File: src/rtl/alu_hs_pipe.sv
// alu_hs_pipe: valid/ready ALU with a one-entry result register and backpressure.
// Define ALU_MUL_EN to build the multi-cycle shift-add multiplier for opcode 10.
module alu_hs_pipe #(
  parameter int unsigned DWIDTH  = 8,
  parameter int unsigned OPWIDTH = 4,
  parameter int unsigned SHW     = $clog2(DWIDTH)
) (
  input  logic               CLK,
  input  logic               CLR,
  input  logic               IN_VALID,
  output logic               IN_READY,
  input  logic [DWIDTH-1:0]  A,
  input  logic [DWIDTH-1:0]  B,
  input  logic [OPWIDTH-1:0] S,
  output logic               OUT_VALID,
  input  logic               OUT_READY,
  output logic [DWIDTH-1:0]  Y,
  output logic               C,
  output logic               V,
  output logic               Z,
  output logic               BUSY
);

  localparam int unsigned MSB = DWIDTH - 1;
  localparam int unsigned CW  = SHW;

  localparam logic [OPWIDTH-1:0] OP_ADD  = OPWIDTH'(0);
  localparam logic [OPWIDTH-1:0] OP_INCA = OPWIDTH'(1);
  localparam logic [OPWIDTH-1:0] OP_INCB = OPWIDTH'(2);
  localparam logic [OPWIDTH-1:0] OP_SUB  = OPWIDTH'(3);
  localparam logic [OPWIDTH-1:0] OP_CMP  = OPWIDTH'(4);
  localparam logic [OPWIDTH-1:0] OP_ROL  = OPWIDTH'(5);
  localparam logic [OPWIDTH-1:0] OP_ROR  = OPWIDTH'(6);
  localparam logic [OPWIDTH-1:0] OP_CLRY = OPWIDTH'(7);
  localparam logic [OPWIDTH-1:0] OP_DECA = OPWIDTH'(8);
  localparam logic [OPWIDTH-1:0] OP_DECB = OPWIDTH'(9);
  localparam logic [OPWIDTH-1:0] OP_MUL  = OPWIDTH'(10);
  localparam logic [OPWIDTH-1:0] OP_CPLA = OPWIDTH'(11);
  localparam logic [OPWIDTH-1:0] OP_AND  = OPWIDTH'(12);
  localparam logic [OPWIDTH-1:0] OP_OR   = OPWIDTH'(13);
  localparam logic [OPWIDTH-1:0] OP_XOR  = OPWIDTH'(14);
  localparam logic [OPWIDTH-1:0] OP_CPLB = OPWIDTH'(15);

  logic              out_valid_q, out_valid_d;
  logic [DWIDTH-1:0] y_q, y_d;
  logic              c_q, c_d, v_q, v_d, z_q, z_d;

  logic accept, pop, is_mul, mul_done;

  logic [DWIDTH-1:0]   as_x, as_y;
  logic                as_sub, as_ovf;
  logic [DWIDTH:0]     as_sum;
  logic [2*DWIDTH-1:0] rol_w, ror_w;
  logic [DWIDTH-1:0]   r_y;
  logic                r_c, r_v, r_z, r_keep;

  assign pop       = out_valid_q && OUT_READY;
  assign accept    = IN_VALID && IN_READY;
  assign OUT_VALID = out_valid_q;
  assign Y         = y_q;
  assign C         = c_q;
  assign V         = v_q;
  assign Z         = z_q;

  // Shared adder/subtractor operand selection for the arithmetic opcodes.
  always_comb begin
    as_x   = A;
    as_y   = B;
    as_sub = 1'b0;
    case (S)
      OP_INCA: as_y = DWIDTH'(1);
      OP_INCB: begin as_x = B; as_y = DWIDTH'(1); end
      OP_SUB, OP_CMP: as_sub = 1'b1;
      OP_DECA: begin as_y = DWIDTH'(1); as_sub = 1'b1; end
      OP_DECB: begin as_x = B; as_y = DWIDTH'(1); as_sub = 1'b1; end
      default: ;
    endcase
    as_sum = as_sub ? ({1'b0, as_x} - {1'b0, as_y}) : ({1'b0, as_x} + {1'b0, as_y});
    as_ovf = as_sub ? ((as_x[MSB] != as_y[MSB]) && (as_sum[MSB] != as_x[MSB]))
                    : ((as_x[MSB] == as_y[MSB]) && (as_sum[MSB] != as_x[MSB]));
  end

  // Rotates via a doubled operand so amount 0 falls out naturally.
  assign rol_w = {A, A} << B[SHW-1:0];
  assign ror_w = {A, A} >> B[SHW-1:0];

  // Single-cycle result and flags; CMP only updates flags.
  always_comb begin
    r_y    = '0;
    r_c    = 1'b0;
    r_v    = 1'b0;
    r_keep = 1'b0;
    case (S)
      OP_ADD, OP_INCA, OP_INCB, OP_SUB, OP_DECA, OP_DECB: begin
        r_y = as_sum[DWIDTH-1:0];
        r_c = as_sum[DWIDTH];
        r_v = as_ovf;
      end
      OP_CMP: begin
        r_keep = 1'b1;
        r_c    = as_sum[DWIDTH];
        r_v    = as_ovf;
      end
      OP_ROL:  r_y = rol_w[2*DWIDTH-1:DWIDTH];
      OP_ROR:  r_y = ror_w[DWIDTH-1:0];
      OP_CPLA: r_y = ~A;
      OP_CPLB: r_y = ~B;
      OP_AND:  r_y = A & B;
      OP_OR:   r_y = A | B;
      OP_XOR:  r_y = A ^ B;
      OP_CLRY, OP_MUL: ;
      default: ;
    endcase
    r_z = r_keep ? (as_sum[DWIDTH-1:0] == '0) : (r_y == '0);
  end

`ifdef ALU_MUL_EN
  typedef enum logic {ST_IDLE, ST_MUL} state_e;

  state_e              state_q, state_d;
  logic [CW-1:0]       cnt_q, cnt_d;
  logic [DWIDTH-1:0]   ma_q, ma_d, mb_q, mb_d;
  logic [2*DWIDTH-1:0] acc_q, acc_d;
  logic [DWIDTH:0]     step_sum;

  assign is_mul = (S == OP_MUL);
  assign BUSY   = (state_q == ST_MUL);
  // CLR gating keeps the handshake honest while reset owns the block.
  assign IN_READY = (state_q == ST_IDLE) && (!out_valid_q || OUT_READY) && !CLR;

  // Multiplier FSM: add multiplicand to the high half, shift right, LSB-first.
  always_comb begin
    state_d  = state_q;
    cnt_d    = cnt_q;
    ma_d     = ma_q;
    mb_d     = mb_q;
    acc_d    = acc_q;
    mul_done = 1'b0;
    step_sum = {1'b0, acc_q[2*DWIDTH-1:DWIDTH]} + (mb_q[0] ? {1'b0, ma_q} : '0);
    case (state_q)
      ST_IDLE: begin
        if (accept && is_mul) begin
          state_d = ST_MUL;
          cnt_d   = CW'(DWIDTH - 1);
          ma_d    = A;
          mb_d    = B;
          acc_d   = '0;
        end
      end
      ST_MUL: begin
        acc_d = {step_sum, acc_q[DWIDTH-1:1]};
        mb_d  = mb_q >> 1;
        cnt_d = cnt_q - CW'(1);
        if (cnt_q == '0) begin
          mul_done = 1'b1;
          state_d  = ST_IDLE;
          cnt_d    = '0;
        end
      end
      default: state_d = ST_IDLE;
    endcase
  end

  always_ff @(posedge CLK) begin
    if (CLR) begin
      state_q <= ST_IDLE;
      cnt_q   <= '0;
      ma_q    <= '0;
      mb_q    <= '0;
      acc_q   <= '0;
    end else begin
      state_q <= state_d;
      cnt_q   <= cnt_d;
      ma_q    <= ma_d;
      mb_q    <= mb_d;
      acc_q   <= acc_d;
    end
  end
`else
  assign is_mul   = 1'b0;
  assign mul_done = 1'b0;
  assign BUSY     = 1'b0;
  assign IN_READY = (!out_valid_q || OUT_READY) && !CLR;
`endif

  // Output register: pop clears, single-cycle accept or MUL completion loads.
  always_comb begin
    out_valid_d = out_valid_q;
    y_d         = y_q;
    c_d         = c_q;
    v_d         = v_q;
    z_d         = z_q;
    if (pop) out_valid_d = 1'b0;
    if (accept && !is_mul) begin
      out_valid_d = 1'b1;
      if (!r_keep) y_d = r_y;
      c_d = r_c;
      v_d = r_v;
      z_d = r_z;
    end
`ifdef ALU_MUL_EN
    if (mul_done) begin
      out_valid_d = 1'b1;
      y_d         = acc_d[DWIDTH-1:0];
      c_d         = 1'b0;
      v_d         = (acc_d[2*DWIDTH-1:DWIDTH] != '0);
      z_d         = (acc_d[DWIDTH-1:0] == '0);
    end
`endif
  end

  always_ff @(posedge CLK) begin
    if (CLR) begin
      out_valid_q <= 1'b0;
      y_q         <= '0;
      c_q         <= 1'b0;
      v_q         <= 1'b0;
      z_q         <= 1'b1;
    end else begin
      out_valid_q <= out_valid_d;
      y_q         <= y_d;
      c_q         <= c_d;
      v_q         <= v_d;
      z_q         <= z_d;
    end
  end

endmodule

File: config.mk
export PLATFORM = asap7
export DESIGN_NAME = alu_hs_pipe
export DESIGN_NICKNAME = d
export VERILOG_FILES = /design/src/rtl/alu_hs_pipe.sv
export SDC_FILE = /design/constraint.sdc
export NUM_CORES = 1
export LEC_CHECK = 0
export ABC_AREA = 0
export BUFFER_PORTS_ARGS = -buffer_cell BUFx2_ASAP7_75t_R
export CORE_MARGIN = 1.5
export CORE_UTILIZATION = 26
export CORNER = TC
export CTS_CLUSTER_SIZE = 16
export DETAILED_ROUTE_END_ITERATION = 12
export SLEW_MARGIN = 20
export SYNTH_ARGS = -nofsm -noshare
export SYNTH_HDL_FRONTEND = slang
export SYNTH_SLANG_ARGS = --single-unit
File: constraint.sdc
# times in ps, capacitances in fF
create_clock -name CLK -period 1580 [get_ports CLK]
set_input_delay 316 -clock CLK [delete_from_list [all_inputs] [get_ports CLK]]
set_output_delay 316 -clock CLK [all_outputs]
set_load 5 [all_outputs]
== Yosys cells after proc, flatten, opt, wreduce, memory -nomap -nowiden ==
Cells that the tools add are included.

* Latch bits: 0
* Word-level logic and storage cells: 61
* Output and inout port bits: 14
* RAM bits: 0
* Memories kept: 0
* Input port bits: 24
* ROM bits: 0
* Bits in registers: 12

* Magnitude comparators: 0
* Muxes and demuxes: 12
* $mul: 0
* Div/mod/pow operators: 0
* Reduce and logical (&&, ||, !) cells: 18
* $add $sub $neg: 2
* Bitwise gates (word level): 6
* Equal/unequal tests: 16
* Shift operators: 2

{| class="wikitable"
|+ Operators with widths
! operator !! number
|-
| one-hot mux 8 bit (8 select lines) || 1
|-
| == test 4 bit (second input constant) || 7
|-
| logical NOT 8 bit || 2
|-
| two-way mux 8 bit || 2
|-
| NOT 8 bit || 2
|-
| << shifter 16 x 3 -> 16 bit || 1
|-
| >> shifter 16 x 3 -> 8 bit || 1
|-
| == test 4 x 3 -> 1 bit (second input constant) || 3
|-
| adder 8 x 8 -> 9 bit || 1
|-
| two-way mux 9 bit || 1
|-
| subtractor 8 x 8 -> 9 bit || 1
|-
| bitwise AND 8 bit || 1
|-
| == test 4 x 2 -> 1 bit (second input constant) || 2
|-
| two-way mux 1 bit || 8
|-
| bitwise OR 8 bit || 1
|-
| OR reduction 4 bit || 2
|-
| XOR 8 bit || 1
|-
| OR reduction 7 bit || 1
|-
| OR reduction 6 bit || 1
|-
| logical AND 1 bit || 5
|-
| == test 4 x 1 -> 1 bit (second input constant) || 1
|-
| logical NOT 4 bit || 1
|-
| logical NOT 1 bit || 2
|-
| inequality test 1 bit || 2
|-
| other kinds (6) || 6
|}

== Logic depth before layout (Yosys ltp) ==
Gate-level depths: netlist of the first run.

* Depth in word-level cells: 9
* Depth in mapped cells: 20
* Mapped depth without buffers: 17

== Worst setup path before layout of the first run ==
No wires, ideal clock.

* Kind: input to register
* From: in S[0]
* To: reg v_q (netlist: V)
* Buffers on the path: 3
* Cell stages on the path: 20
* Data required time: 1561.3 ps
* Setup slack: 724.6 ps
* Arrival time: 836.8 ps
* Library setup time: 18.7 ps
* Cells stage by stage: BUFx6f -> OR2x2 -> OR3x2 -> AND3x1 -> BUFx6f -> AND4x1 -> AO221x1 -> BUFx2 -> FAx1 -> INVx1 -> FAx1 -> INVx1 -> AO211x2 -> OA221x2 -> AO221x1 -> OA211x2 -> XNOR2x1 -> OR4x1 -> OA21x2 -> NOR2x2

* Cells in the longest elaborated chain, start to end: 9
* Elaborated cells on any way between the ends: 24
* Classes of those cells: add/sub: 2; eq/ne: 9; mux: 6; reduce/logical: 7

{| class="wikitable"
|+ RTL lines
! item !! line !! RTL
|-
| start: declaration || 14 || <nowiki>input logic [OPWIDTH-1:0] S,</nowiki>
|-
| == test 4 x 1 -> 1 bit (tied with other cells) || 70, 93 ||
|-
| OR reduction 4 bit (no source line) or OR reduction 2 bit (tied branches) || - ||
|-
| two-way mux 8 bit || 70 || <nowiki>case (S)</nowiki>
|-
| adder 8 x 8 -> 9 bit or subtractor 8 x 8 -> 9 bit (tied branches) || 78 || <nowiki>as_sum = as_sub ? ({1'b0, as_x} - {1'b0, as_y}) : ({1'b0, as_x} + {1'b0, as_y});</nowiki>
|-
| two-way mux 9 bit || 78 ||
|-
| inequality test 1 bit || 79, 80 ||
|-
| logical AND 1 bit, on equally long branches || 80, 79 ||
|-
| two-way mux 1 bit || 79 || <nowiki>as_ovf = as_sub ? ((as_x[MSB] != as_y[MSB]) && (as_sum[MSB] != as_x[MSB]))</nowiki>
|-
| two-way mux 1 bit * || 93 || <nowiki>case (S)</nowiki>
|-
| end signal: assignment || 223 || <nowiki>v_q <= v_d;</nowiki>
|-
| end: declaration || 46 || <nowiki>logic c_q, c_d, v_q, v_d, z_q, z_d;</nowiki>
|}

Mark *: on every way between the ends. The rest lies on a longest branch, timed or not.
A chain may end at the register's enable or synchronous reset.

== Final worst setup path of the first run ==
* From: in S[2]
* To: reg z_q (netlist: Z)

* Cells in the longest elaborated chain, start to end: 8
* Elaborated cells on any way between the ends: 29
* Classes of those cells: add/sub: 2; eq/ne: 13; mux: 7; reduce/logical: 7

{| class="wikitable"
|+ RTL lines
! item !! line !! RTL
|-
| == test 4 x 1 -> 1 bit (tied with other cells) || 70, 93 ||
|-
| OR reduction 4 bit (no source line) or OR reduction 2 bit (tied branches) || - ||
|-
| two-way mux 8 bit || 70 ||
|-
| adder 8 x 8 -> 9 bit or subtractor 8 x 8 -> 9 bit (tied branches) || 78 ||
|-
| two-way mux 9 bit || 78 ||
|-
| one-hot mux 8 bit (8 select lines) || 93 ||
|-
| logical NOT 8 bit || 114 || <nowiki>r_z = r_keep ? (as_sum[DWIDTH-1:0] == '0) : (r_y == '0);</nowiki>
|-
| two-way mux 1 bit * || 114 ||
|-
| end signal: assignment || 224 || <nowiki>z_q <= z_d;</nowiki>
|-
| end: declaration || 46 ||
|}

Marks and branches as above.

==> impl_results.md, run 1 <==
- Final period utilization: 57.67%
- Clk network pwr share: between 10% and 20%
- Combinational power share: 72.4%
- Highest clock rate: 1.097 GHz
- Worst slew margin: ~51%
- Max IR drop VDD: about 0.24 mV
- Num CTS Buffers: 3
- GPL Wtd Cong: ~0.59
- Worst endpoint data arrival time: 948 ps
- Power per cell area: approximately 1200 mW/mm^2
- Largest family of logic cells by synthesized area: compound AO/OA/AOI/OAI gates
- Yosys cell types: 50
- Top FF cell, synth: DFFHQNx1
- Psw: 0.02576 mW
- Share of layout cells above drive strength 1: a little over a third
- Setup bufs post-CTS: 0
- DRC: 0
- Slew of the pin with the lowest slew margin: 158.1 ps
- CTS tree: built
- Post-Synthesis Mean Instance Area: 0.1061 sq um
- Synthesized Nets: 461
- Sw Ratio: 43.33%
- Worst r2r src: OUT_VALID
- Post-route ant nets: 0
- Wire length per cell: 2.214 um
- Fin crit period: 911.2 ps
- Die H: about 16 um
- Post-Syn Instances: 435
- Detail Placement HPWL: around 950 um
- Die ar.: 266.5 sq um
- Clk_skew: ~1.6 ps
- Remaining Overflow, GRT: 0
- Mapped cell area: 46.16 sq um
- # fillers: 786
- Most common cell in the netlist: AO21x1
- Vias per inst: between 7 and 8
- Synth warn: 1
- Initial DRC count: 173
- Worst r2r dst: Y[5]
- XOR/XNOR Fraction of Synth Area: just under 6%
- CORE AREA: 172.2 sq um
- N_diodes: 0
- Fin nets: 465
- First-pass GRT wire length: around 1.8 mm
- Simple-gate share of the synthesized area: about a third
- Clock latency on the worst-skew pair: between 40 and 50 ps
- DR vias: 3997
- Finish-stage setup viols: 0
- Setup WS post-layout: 668.8 ps
- Crit Path Class: input port to register
- H-Tree Level Count: 1
- Clk buf depth: 2
- Initial Util: roughly 27%
- GRT Util Overall: a little over 5%
- Dominant cells by area after synthesis: AO21x1 (12%), DFFHQNx1 (7.6%), NOR2x1 (6.1%)
- Area fraction in compound gates after synthesis: around two fifths
- RSZ-0062 raised after global routing: no
- Setup slack, reg-to-reg: 1348 ps
- FF+latch count, synth: 12
- CP Max Fanout: 24
- Post-CTS Hold Buffers: 0
- Synth-to-layout area growth: 4.770%
- Hold Crit Class: register to register
- TNS Setup: 0 ps
- Die Wd: 16.32 um
- Largest net degree at the start of global routing: 36
- Clk pin slew, worst setup/hold paths: 15 ps
- R2R depth: 5
- Status: completed
- Hold Startpoint: Y[4]
- Worst EP required: approximately 1600 ps
- PostCTS Resize Cnt: 0
- CTS root buf: BUFx4
- WHS Endpoint: Y[4]
- Vias in the first global route: approximately 3500
- Pint: 0.03365 mW
- Critical path endpoint category: register
- Post-synth top area cell: AO21x1
- Dpl ws: 620.4 ps
- # port buffers: 36
- Post-synthesis sequential area ratio: 7.581%
- Adder-Cell Fraction of Synth Area: between 2 and 3%
- CTS Sinks: 12
- Final hold violation count: 0
- Lkg Pwr: 35.97 nW
- DR pass1 iterations: 4
- Sequential share of power: 17.2%
- Startpoint types: input port
- FP Rows: 48
- Top cells by count, synth: AO21x1 (61), INVx1 (42), NOR2x1 (32)
- DRT Wirelength: 1.180 mm
- Final max-slew violation count: 0
- Max Cap Viol: 0
- Asr flop ratio synth: 0%
- Worst Hold Depth: 2
- Post-synth top area share: 11.56%
- I/O pin count: 38
[worst max-delay path: stages]
cell and delay (ps):
BUFx2 45, INVx1 64, OR3x2 64, AND3x1 49, AND4x1 30, AO221x1 40, FAx1 39, INVx1 25
FAx1 25, INVx1 24, AO211x2 28, OA221x2 26, AO221x1 30, OA211x2 42, XNOR2x1 18, OR2x2 24
AND4x1 29, OA21x2 22
[power by group through the flow]
stage                     logic [mW]  clock network [mW]  registers, mW
after floorplan               0.0388                   0         0.0105
after global placement        0.0426                   0         0.0105
after detailed placement      0.0429                   0         0.0105
after CTS                     0.0430             0.00613         0.0102
after global routing          0.0451             0.00647         0.0103
final                         0.0431             0.00615         0.0102
[metrics by stage]
step                      cell area, sq um  utilization [%]  cells  hold WS, ps  power (mW)
after global routing                 48.36            28.09    533        71.80     0.06189
after detailed placement             48.06            27.91    530        68.16     0.05347
after global placement               48.06            27.91    530        67.62     0.05314
final                                48.36            28.09    533        68.92     0.05944
after floorplan                      46.16                -    435        64.08     0.04928
after CTS                            48.36            28.09    533        68.27     0.05939
[worst max-delay path by stage]
| stage | endpoint | slack [ps] | from | depth (start not counted) |
|---|---|---|---|---|
| 2_1_floorplan | V | 725 | S[0] | 20 |
| 3_3_place_gp | V | 628 | S[2] | 18 |
| 3_5_place_dp | Z | 620 | S[2] | 18 |
| 4_1_cts | Z | 674 | S[2] | 18 |
| 5_1_grt | Z | 644 | S[2] | 18 |
| 6_report | Z | 669 | S[2] | 18 |
[state kept, by name (all words and copies together), names as in the netlist]
register	flops
Z	1
C	1
OUT_VALID	1
Y	8
V	1
[cells by family (layout without fill, tap and decap cells)]
family | count (synthesis) | count (layout)
compound gates | 159 | 159
xor+xnor | 17 | 17
simple gates | 157 | 157
flops | 12 | 12
other cells | 1 | 1
fa+ha+maj | 8 | 8
buf+inv | 81 | 83
[layer usage]
layer	GRT usage, %	wire length [um]	vias to the layer above	share of wire (%)
M1	-	-	1561	-
M2	13.68	488	2180	41
M3	9.343	527	246	45
M4	1.432	151	10	13
M5	0.6260	14	0	1.2
M6	0	0	0	0
M7	0	0	-	0
[area by class of cell]
class | instances | area, sq um | area share (%)
Sequential cell | 12 | 3.499 | 7.235
Tap cell | 96 | 2.799 | 5.788
Clock buffer | 3 | 0.3062 | 0.6331
Multi-Input combinational cell | 341 | 37.08 | 76.67
Tie cell | 1 | 0.04374 | 0.09044
Timing Repair Buffer | 36 | 2.624 | 5.427
Inverter | 44 | 2.012 | 4.160
[layout by cell type (no fill, tap or decap), drive strengths merged, types with 7 or more instances in the layout]
| cell type | count |
|---|---|
| OR4 | 7 |
| AND3 | 26 |
| NOR2 | 33 |
| INV | 44 |
| OA21 | 22 |
| XOR2 | 7 |
| AND4 | 10 |
| OA211 | 24 |
| AOI21 | 9 |
| OR2 | 9 |
| AND2 | 18 |
| OR3 | 12 |
| BUF | 39 |
| DFFHQN | 12 |
| AO21 | 61 |
| XNOR2 | 10 |
| NAND2 | 32 |
(Power assumes the default switching activity.)
==> run 2, diff against run 1 <==
- clock period: 1580 -> 910 ps (I/O delays scaled with it)
==> impl_results.md, run 2 (synthesis results as in run 1) <==
- Final period utilization: 82.85%
- Final Util: 28.19% (+0.10 points)
- CP Max Fanout: 23 (-4.2%)
- PostCTS Resize Cnt: 0 (unchanged)
- Synth-to-layout area growth: 5.149%
- # port buffers: 36 (unchanged)
- Largest net degree at the start of global routing: 36 (unchanged)
- Num CTS Buffers: 3 (unchanged)
- Worst EP required: 947 ps (-670 ps)
- CP Launch Point: S[1]
- Hold Startpoint: Y[4]
- Slowest CP cell: OR3x2
- Crit Path Class: input port to register
- TNS Setup: 0 ps (unchanged)
- R2R depth: 5 (unchanged)
- CTS Sinks: 12 (unchanged)
- Vias per inst: 7.479 (-0.27%)
- Highest clock rate: 1.326 GHz
- Power per cell area: 2131 mW/mm^2 (+73%)
- DRT Wirelength: 1.174 mm (-0.51%)
- Hold Crit Class: register to register
- CTS tree: built
- CP max stage delay: 49 ps (-15 ps)
- Worst endpoint data arrival time: 791 ps (-157 ps)
- Worst slew margin: 49.38% (-1.2 points)
- Slew of the pin with the lowest slew margin: 162.0 ps (+3.897 ps)
- Most common cell after layout, fill and taps aside: AO21x1
- Critical Path, Cell by Cell: BUFx2 -> OR2x2 -> OR3x2 -> AND3x1 -> AND4x1 -> AO221x1 -> FAx1 -> INVx1 -> FAx1 -> INVx1 -> AO211x2 -> OA221x2 -> AO221x1 -> OA211x2 -> XNOR2x1 -> OR2x2 -> AND4x1 -> OA21x2
- Detail Placement HPWL: 949.2 um (-0.28%)
- Post-route ant nets: 0 (unchanged)
- Max IR drop VDD: 0.3958 mV (+62%)
- Tot Pwr: 0.1034 mW (+74%)
- Fin crit period: approximately 750 ps
- Share of layout cells above drive strength 1: 36.67% (+0.29 points)
- Die Wd: 16.32 um (unchanged)
- Setup bufs post-CTS: 0 (unchanged)
- Status: completed
- Critical path endpoint category: register
- DRC: 0 (unchanged)
- Fin nets: 467 (+0.43%)
- Max Cap Viol: 0 (unchanged)
- Vias in the first global route: 3558 (+2.2%)
- Die ar.: 266.5 sq um (unchanged)
- Startpoint types: input port
- GPL Wtd Cong: 0.5687 (-3.3%)
- Clk_skew: 1.370 ps (-0.1947 ps)
- Clock latency on the worst-skew pair: 47 ps (about the same)
- Setup slack, reg-to-reg: 680 ps (-667 ps)
- RSZ-0062 raised after global routing: no
- Initial Util: 26.81% (unchanged)
- Finish-stage setup viols: 0 (unchanged)
- Final max-slew violation count: 0 (unchanged)
- FP Rows: 48 (unchanged)
- Most frequent cells in the layout: AO21x1 (61), INVx1 (42), BUFx2 (36), NOR2x1 (32), NAND2x1 (31)
- Clk pin slew, worst setup/hold paths: 15 ps (about the same)
- Clk buf depth: 2 (unchanged)
- Wire length per cell: 2.194 um (-0.88%)
- Lkg Pwr: 36.18 nW (+0.57%)
- I/O pin count: 38 (unchanged)
- Remaining Overflow, GRT: 0 (unchanged)
- GRT Util Overall: 5.149% (-0.031 points)
- Worst r2r src: OUT_VALID
- WHS Endpoint: Y[4]
- N_diodes: 0 (unchanged)
- First-pass GRT wire length: 1.829 mm (unchanged)
- Number of flip-flops under the largest register name: 8 (unchanged)
- DR pass1 iterations: 4 (unchanged)
- Initial DRC count: 176 (+1.7%)
- CORE AREA: 172.2 sq um (unchanged)
- DR vias: 4001 (+0.10%)
- Post-CTS Hold Buffers: 0 (unchanged)
- Worst r2r dst: Y[3]
- H-Tree Level Count: 1 (unchanged)
- Worst Hold Depth: 2 (unchanged)
- Final hold violation count: 0 (unchanged)
- CTS root buf: BUFx4
- Die H: 16.32 um (unchanged)
run 2: cell count changes in the layout (fill, tap and decap cells not counted):
cell / delta
BUFx3: +2
run 2: report_power, final:
group / switching (mW) / total [mW] / internal, mW
logic: 0.0396 / 0.0750 / 0.0353
registers: 0.000436 / 0.0178 / 0.0173
clock network: 0.00475 / 0.0107 / 0.00594
total: 0.0448 / 0.103 / 0.0586
run 2: metal layers:
layer  vias to the layer above  wire, um  GRT usage (%)
M7                           -         0              0
M3                         248       529          9.548
M2                        2174       491          13.49
M4                          13       135          1.151
M6                           0         0              0
M1                        1566         -              -
M5                           0        17         0.6718
run 2: worst max-delay path: cells and delay by family:
family,cells,cell delay (ps)
simple gates,6,230
buf+inv,3,96
xor+xnor,1,18
compound gates,6,188
fa+ha+maj,2,65
run 2: how the worst max path moves through the flow:
stage | to | slack (ps) | depth (start not counted)
2_1_floorplan | V | 189 | 20
3_3_place_gp | V | 115 | 18
3_5_place_dp | Z | 109 | 18
4_1_cts | Z | 164 | 18
5_1_grt | Z | 138 | 18
6_report | Z | 156 | 18
run 2: area by class of cell:
class,instances,area [sq um]
fill,794,123.6
multi-input combinational,341,37.08
sequential,12,3.499
timing repair buffer,38,2.799
tap,96,2.799
inverter,44,2.012
clock buffer,3,0.3062
tie,1,0.04374
run 2: through the flow:
| step | worst slack [ps] | hold WS [ps] | std cells | area (sq um) |
|---|---|---|---|---|
| 2_1_floorplan | 188.6 | 64.08 | 435 | 46.16 |
| 3_3_place_gp | 115.3 | 67.49 | 532 | 48.23 |
| 3_5_place_dp | 109.1 | 66.80 | 532 | 48.23 |
| 4_1_cts | 163.9 | 67.53 | 535 | 48.54 |
| 5_1_grt | 138.1 | 71.15 | 535 | 48.54 |
| 6_report | 156.1 | 67.23 | 535 | 48.54 |
==> run 3, diff against run 2 <==
- ABC_AREA: 0 -> 1
- clock period: 910 -> 670 ps (I/O delays scaled with it)
==> impl_results.md, run 3 <==
- TNS Setup: 0 ps (unchanged)
- Highest clock rate: roughly 1.7 GHz
- Status: completed
- # fillers: 842 (+6.0%)
- Final hold slack: 58.84 ps (-8.389 ps)
- Final Util: 29.55% (+1.4 points)
- Dominant cells by area after synthesis: NAND2x1 (11%), AO21x1 (11%), AOI21x1 (11%)
- Final Non-Filler Cells: 567 (+6.0%)
- Synth warn: 1 (unchanged)
- Wire length per cell: 1.774 um (-19%)
- Yosys cell types: 40 (-20%)
- Post-synth top area share: 11.32% (-0.24 points)
- Max IR drop VDD: 0.5556 mV (+40%)
- GPL Wtd Cong: 0.5526 (-2.8%)
- Placed Instances: 563 (+5.8%)
- DRC: 0 (unchanged)
- Worst slew margin: 66.48% (+17 points)
- Sequential share of power: 16.9% (-0.3 points)
- H-Tree Level Count: 1 (unchanged)
- Critical path endpoint category: register
- Clock latency on the worst-skew pair: 48 ps (about the same)
- Synth-to-layout area growth: 11.13%
- # port buffers: 36 (unchanged)
- Vias in the first global route: 3451 (-3.0%)
- Hold Startpoint: Y[3]
- Post-Syn Instances: 442 (+1.6%)
- Post-CTS Hold Buffers: 0 (unchanged)
- Crit path depth: 25 (+7)
- Clk pin slew, worst setup/hold paths: 17 ps (about the same)
- Lkg Pwr: 38.71 nW (+7.0%)
- GRT Util Overall: 4.657% (-0.49 points)
- Clk buf depth: 2 (unchanged)
- First-pass GRT wire length: 1.660 mm (-9.2%)
- Worst r2r src: OUT_VALID
- CTS tree: built
- Finish-stage setup viols: 0 (unchanged)
- CORE AREA: 171.5 sq um (-0.41%)
- CP Max Fanout: 5 (-78%)
- Asr flop ratio synth: 0% (unchanged)
- Die Wd: 16.24 um (-0.50%)
- Power per cell area: 2821 mW/mm^2 (+32%)
- Top FF cell, synth: DFFHQNx1
- Post-Synthesis Mean Instance Area: 0.1031 sq um (-2.8%)
- DR pass1 iterations: 3 (-1)
- Top cells by count, synth: NAND2x1 (59), AO21x1 (56), INVx1 (56)
- Worst endpoint data arrival time: 637 ps (-153 ps)
- Sw Ratio: 49.67% (+6.4 points)
- CP Launch Point: S[0]
- Remaining Overflow, GRT: 0 (unchanged)
- Slew of the pin with the lowest slew margin: 107.3 ps (-54.72 ps)
- Die H: 16.24 um (-0.50%)
- Most frequent cells in the layout: NAND2x1 (59), INVx1 (56), AO21x1 (56), AOI21x1 (42), NOR2x1 (37)
- Post-synth top area cell: NAND2x1
- Hold Crit Class: register to register
- Startpoint types: input port
- Pint: 0.07191 mW (+23%)
- FF+latch count, synth: 12 (unchanged)
- Mapped cell area: 45.59 sq um (-1.2%)
- Initial Util: 26.59% (-0.22 points)
- Final hold violation count: 0 (unchanged)
- Clk network pwr share: 12.6% (+2.3 points)
- Largest net degree at the start of global routing: 22 (-39%)
- Clk_skew: 1.426 ps (+0.05529 ps)
- DRT Wirelength: 1.006 mm (-14%)
- FP Rows: 48 (unchanged)
- Most common cell in the netlist: NAND2x1
- Vias per inst: 6.437 (-14%)
- Synthesized Nets: 468 (+1.5%)
- Detail Placement HPWL: 901.5 um (-5.0%)
- Cell family with most CP delay: simple AND/OR/NAND/NOR gates
- R2R depth: 6 (+1)
- Slowest CP cell: FAx1
- Combinational power share: 70.6% (-1.9 points)
- Initial DRC count: 64 (-64%)
- Share of layout cells above drive strength 1: 26.96% (-9.7 points)
- N_diodes: 0 (unchanged)
- Post-route ant nets: 0 (unchanged)
- Worst path most repeated cell: NOR2x1
- CTS Sinks: 12 (unchanged)
- Number of flip-flops under the largest register name: 8 (unchanged)
- Max Cap Viol: 0 (unchanged)
- Final period utilization: 88.61%
- Worst EP required: 714 ps (-233 ps)
- Die ar.: 263.8 sq um (-1.0%)
- Psw: 0.07100 mW (+58%)
- RSZ-0062 raised after global routing: no
- Crit Path Class: input port to register
- CTS root buf: BUFx4
- Fin nets: 498 (+6.6%)
- Post-synthesis sequential area ratio: 7.675% (+0.095 points)
- Buffer and inverter count on the worst path: 5 (+2)
- Fin crit period: 593.7 ps
- Worst Hold Depth: 1 (-1)
- PostCTS Resize Cnt: 0 (unchanged)
- DR vias: 3650 (-8.8%)
- Setup bufs post-CTS: 0 (unchanged)
- I/O pin count: 38 (unchanged)
- Most common cell after layout, fill and taps aside: NAND2x1
- Final max-slew violation count: 0 (unchanged)
- Num CTS Buffers: 3 (unchanged)
- CP max stage delay: 43 ps (-6 ps)
==> run 3: changes by cell type after synthesis, sizes merged, moves of 7 or more <==
cell	previous run	this run
NAND3	3	14
AOI21	9	42
OR3	12	4
NAND2	32	64
INV	44	65
OA211	24	0
AND2	18	27
XNOR2	10	2
NOR2	33	42
BUF	37	18
AND3	26	11
OAI21	5	25
AND4	10	3
==> run 3: logic make-up after synthesis <==
logic type / after synthesis / synth area share, %
fa+ha+maj: 2 / 0.8954
buf+inv: 83 / 9.882
flops: 12 / 7.675
compound gates: 155 / 36.74
simple gates: 178 / 40.71
other cells: 1 / 0.09594
xor+xnor: 11 / 3.997
==> run 3: worst register-to-register path, stage by stage (launching register included) <==
cell	delay [ps]
DFFHQNx1	57
NOR2x1	20
NOR2x1	25
AND3x1	61
INVx1	47
AO21x1	36
AOI21x1	13
==> run 3: worst paths after layout <==
kind         slack (ps)    to
max                  76     Z
min reg2reg          59  Y[3]
min                  59  Y[3]
max reg2reg         398  Y[1]
==> run 3: cell type report <==
class	instances	area, sq um	area share, %
multi-input combinational	346	37.54	74.10
sequential	12	3.499	6.906
timing repair buffer	43	3.237	6.388
inverter	65	3.120	6.158
tap	96	2.799	5.525
clock buffer	4	0.4228	0.8345
tie	1	0.04374	0.08633
==> run 3: power groups by stage <==
stage               Clock (mW)  Sequential (mW)  Combinational, mW
CTS                     0.0181           0.0241              0.101
floorplan                    0           0.0247             0.0879
global placement             0           0.0248              0.100
finish                  0.0180           0.0241              0.101
global route            0.0189           0.0242              0.106
detailed placement           0           0.0248              0.101
==> run 3: stage by stage <==
step | setup WS, ps | area [sq um] | total power [mW]
floorplan | 42.62 | 45.59 | 0.1126
global placement | 38.85 | 50.24 | 0.1248
detailed placement | 28.36 | 50.24 | 0.1259
CTS | 78.90 | 50.67 | 0.1434
global route | 48.08 | 50.67 | 0.1494
finish | 76.31 | 50.67 | 0.1429
==> run 3: layer usage <==
| metal | GRT usage, % | up-vias | routed length [um] |
|---|---|---|---|
| M1 | - | 1501 | - |
| M2 | 12.30 | 1989 | 460 |
| M3 | 8.815 | 147 | 462 |
| M4 | 0.8631 | 13 | 72 |
| M5 | 0.4156 | 0 | 11 |
| M6 | 0 | 0 | 0 |
| M7 | 0 | - | 0 |
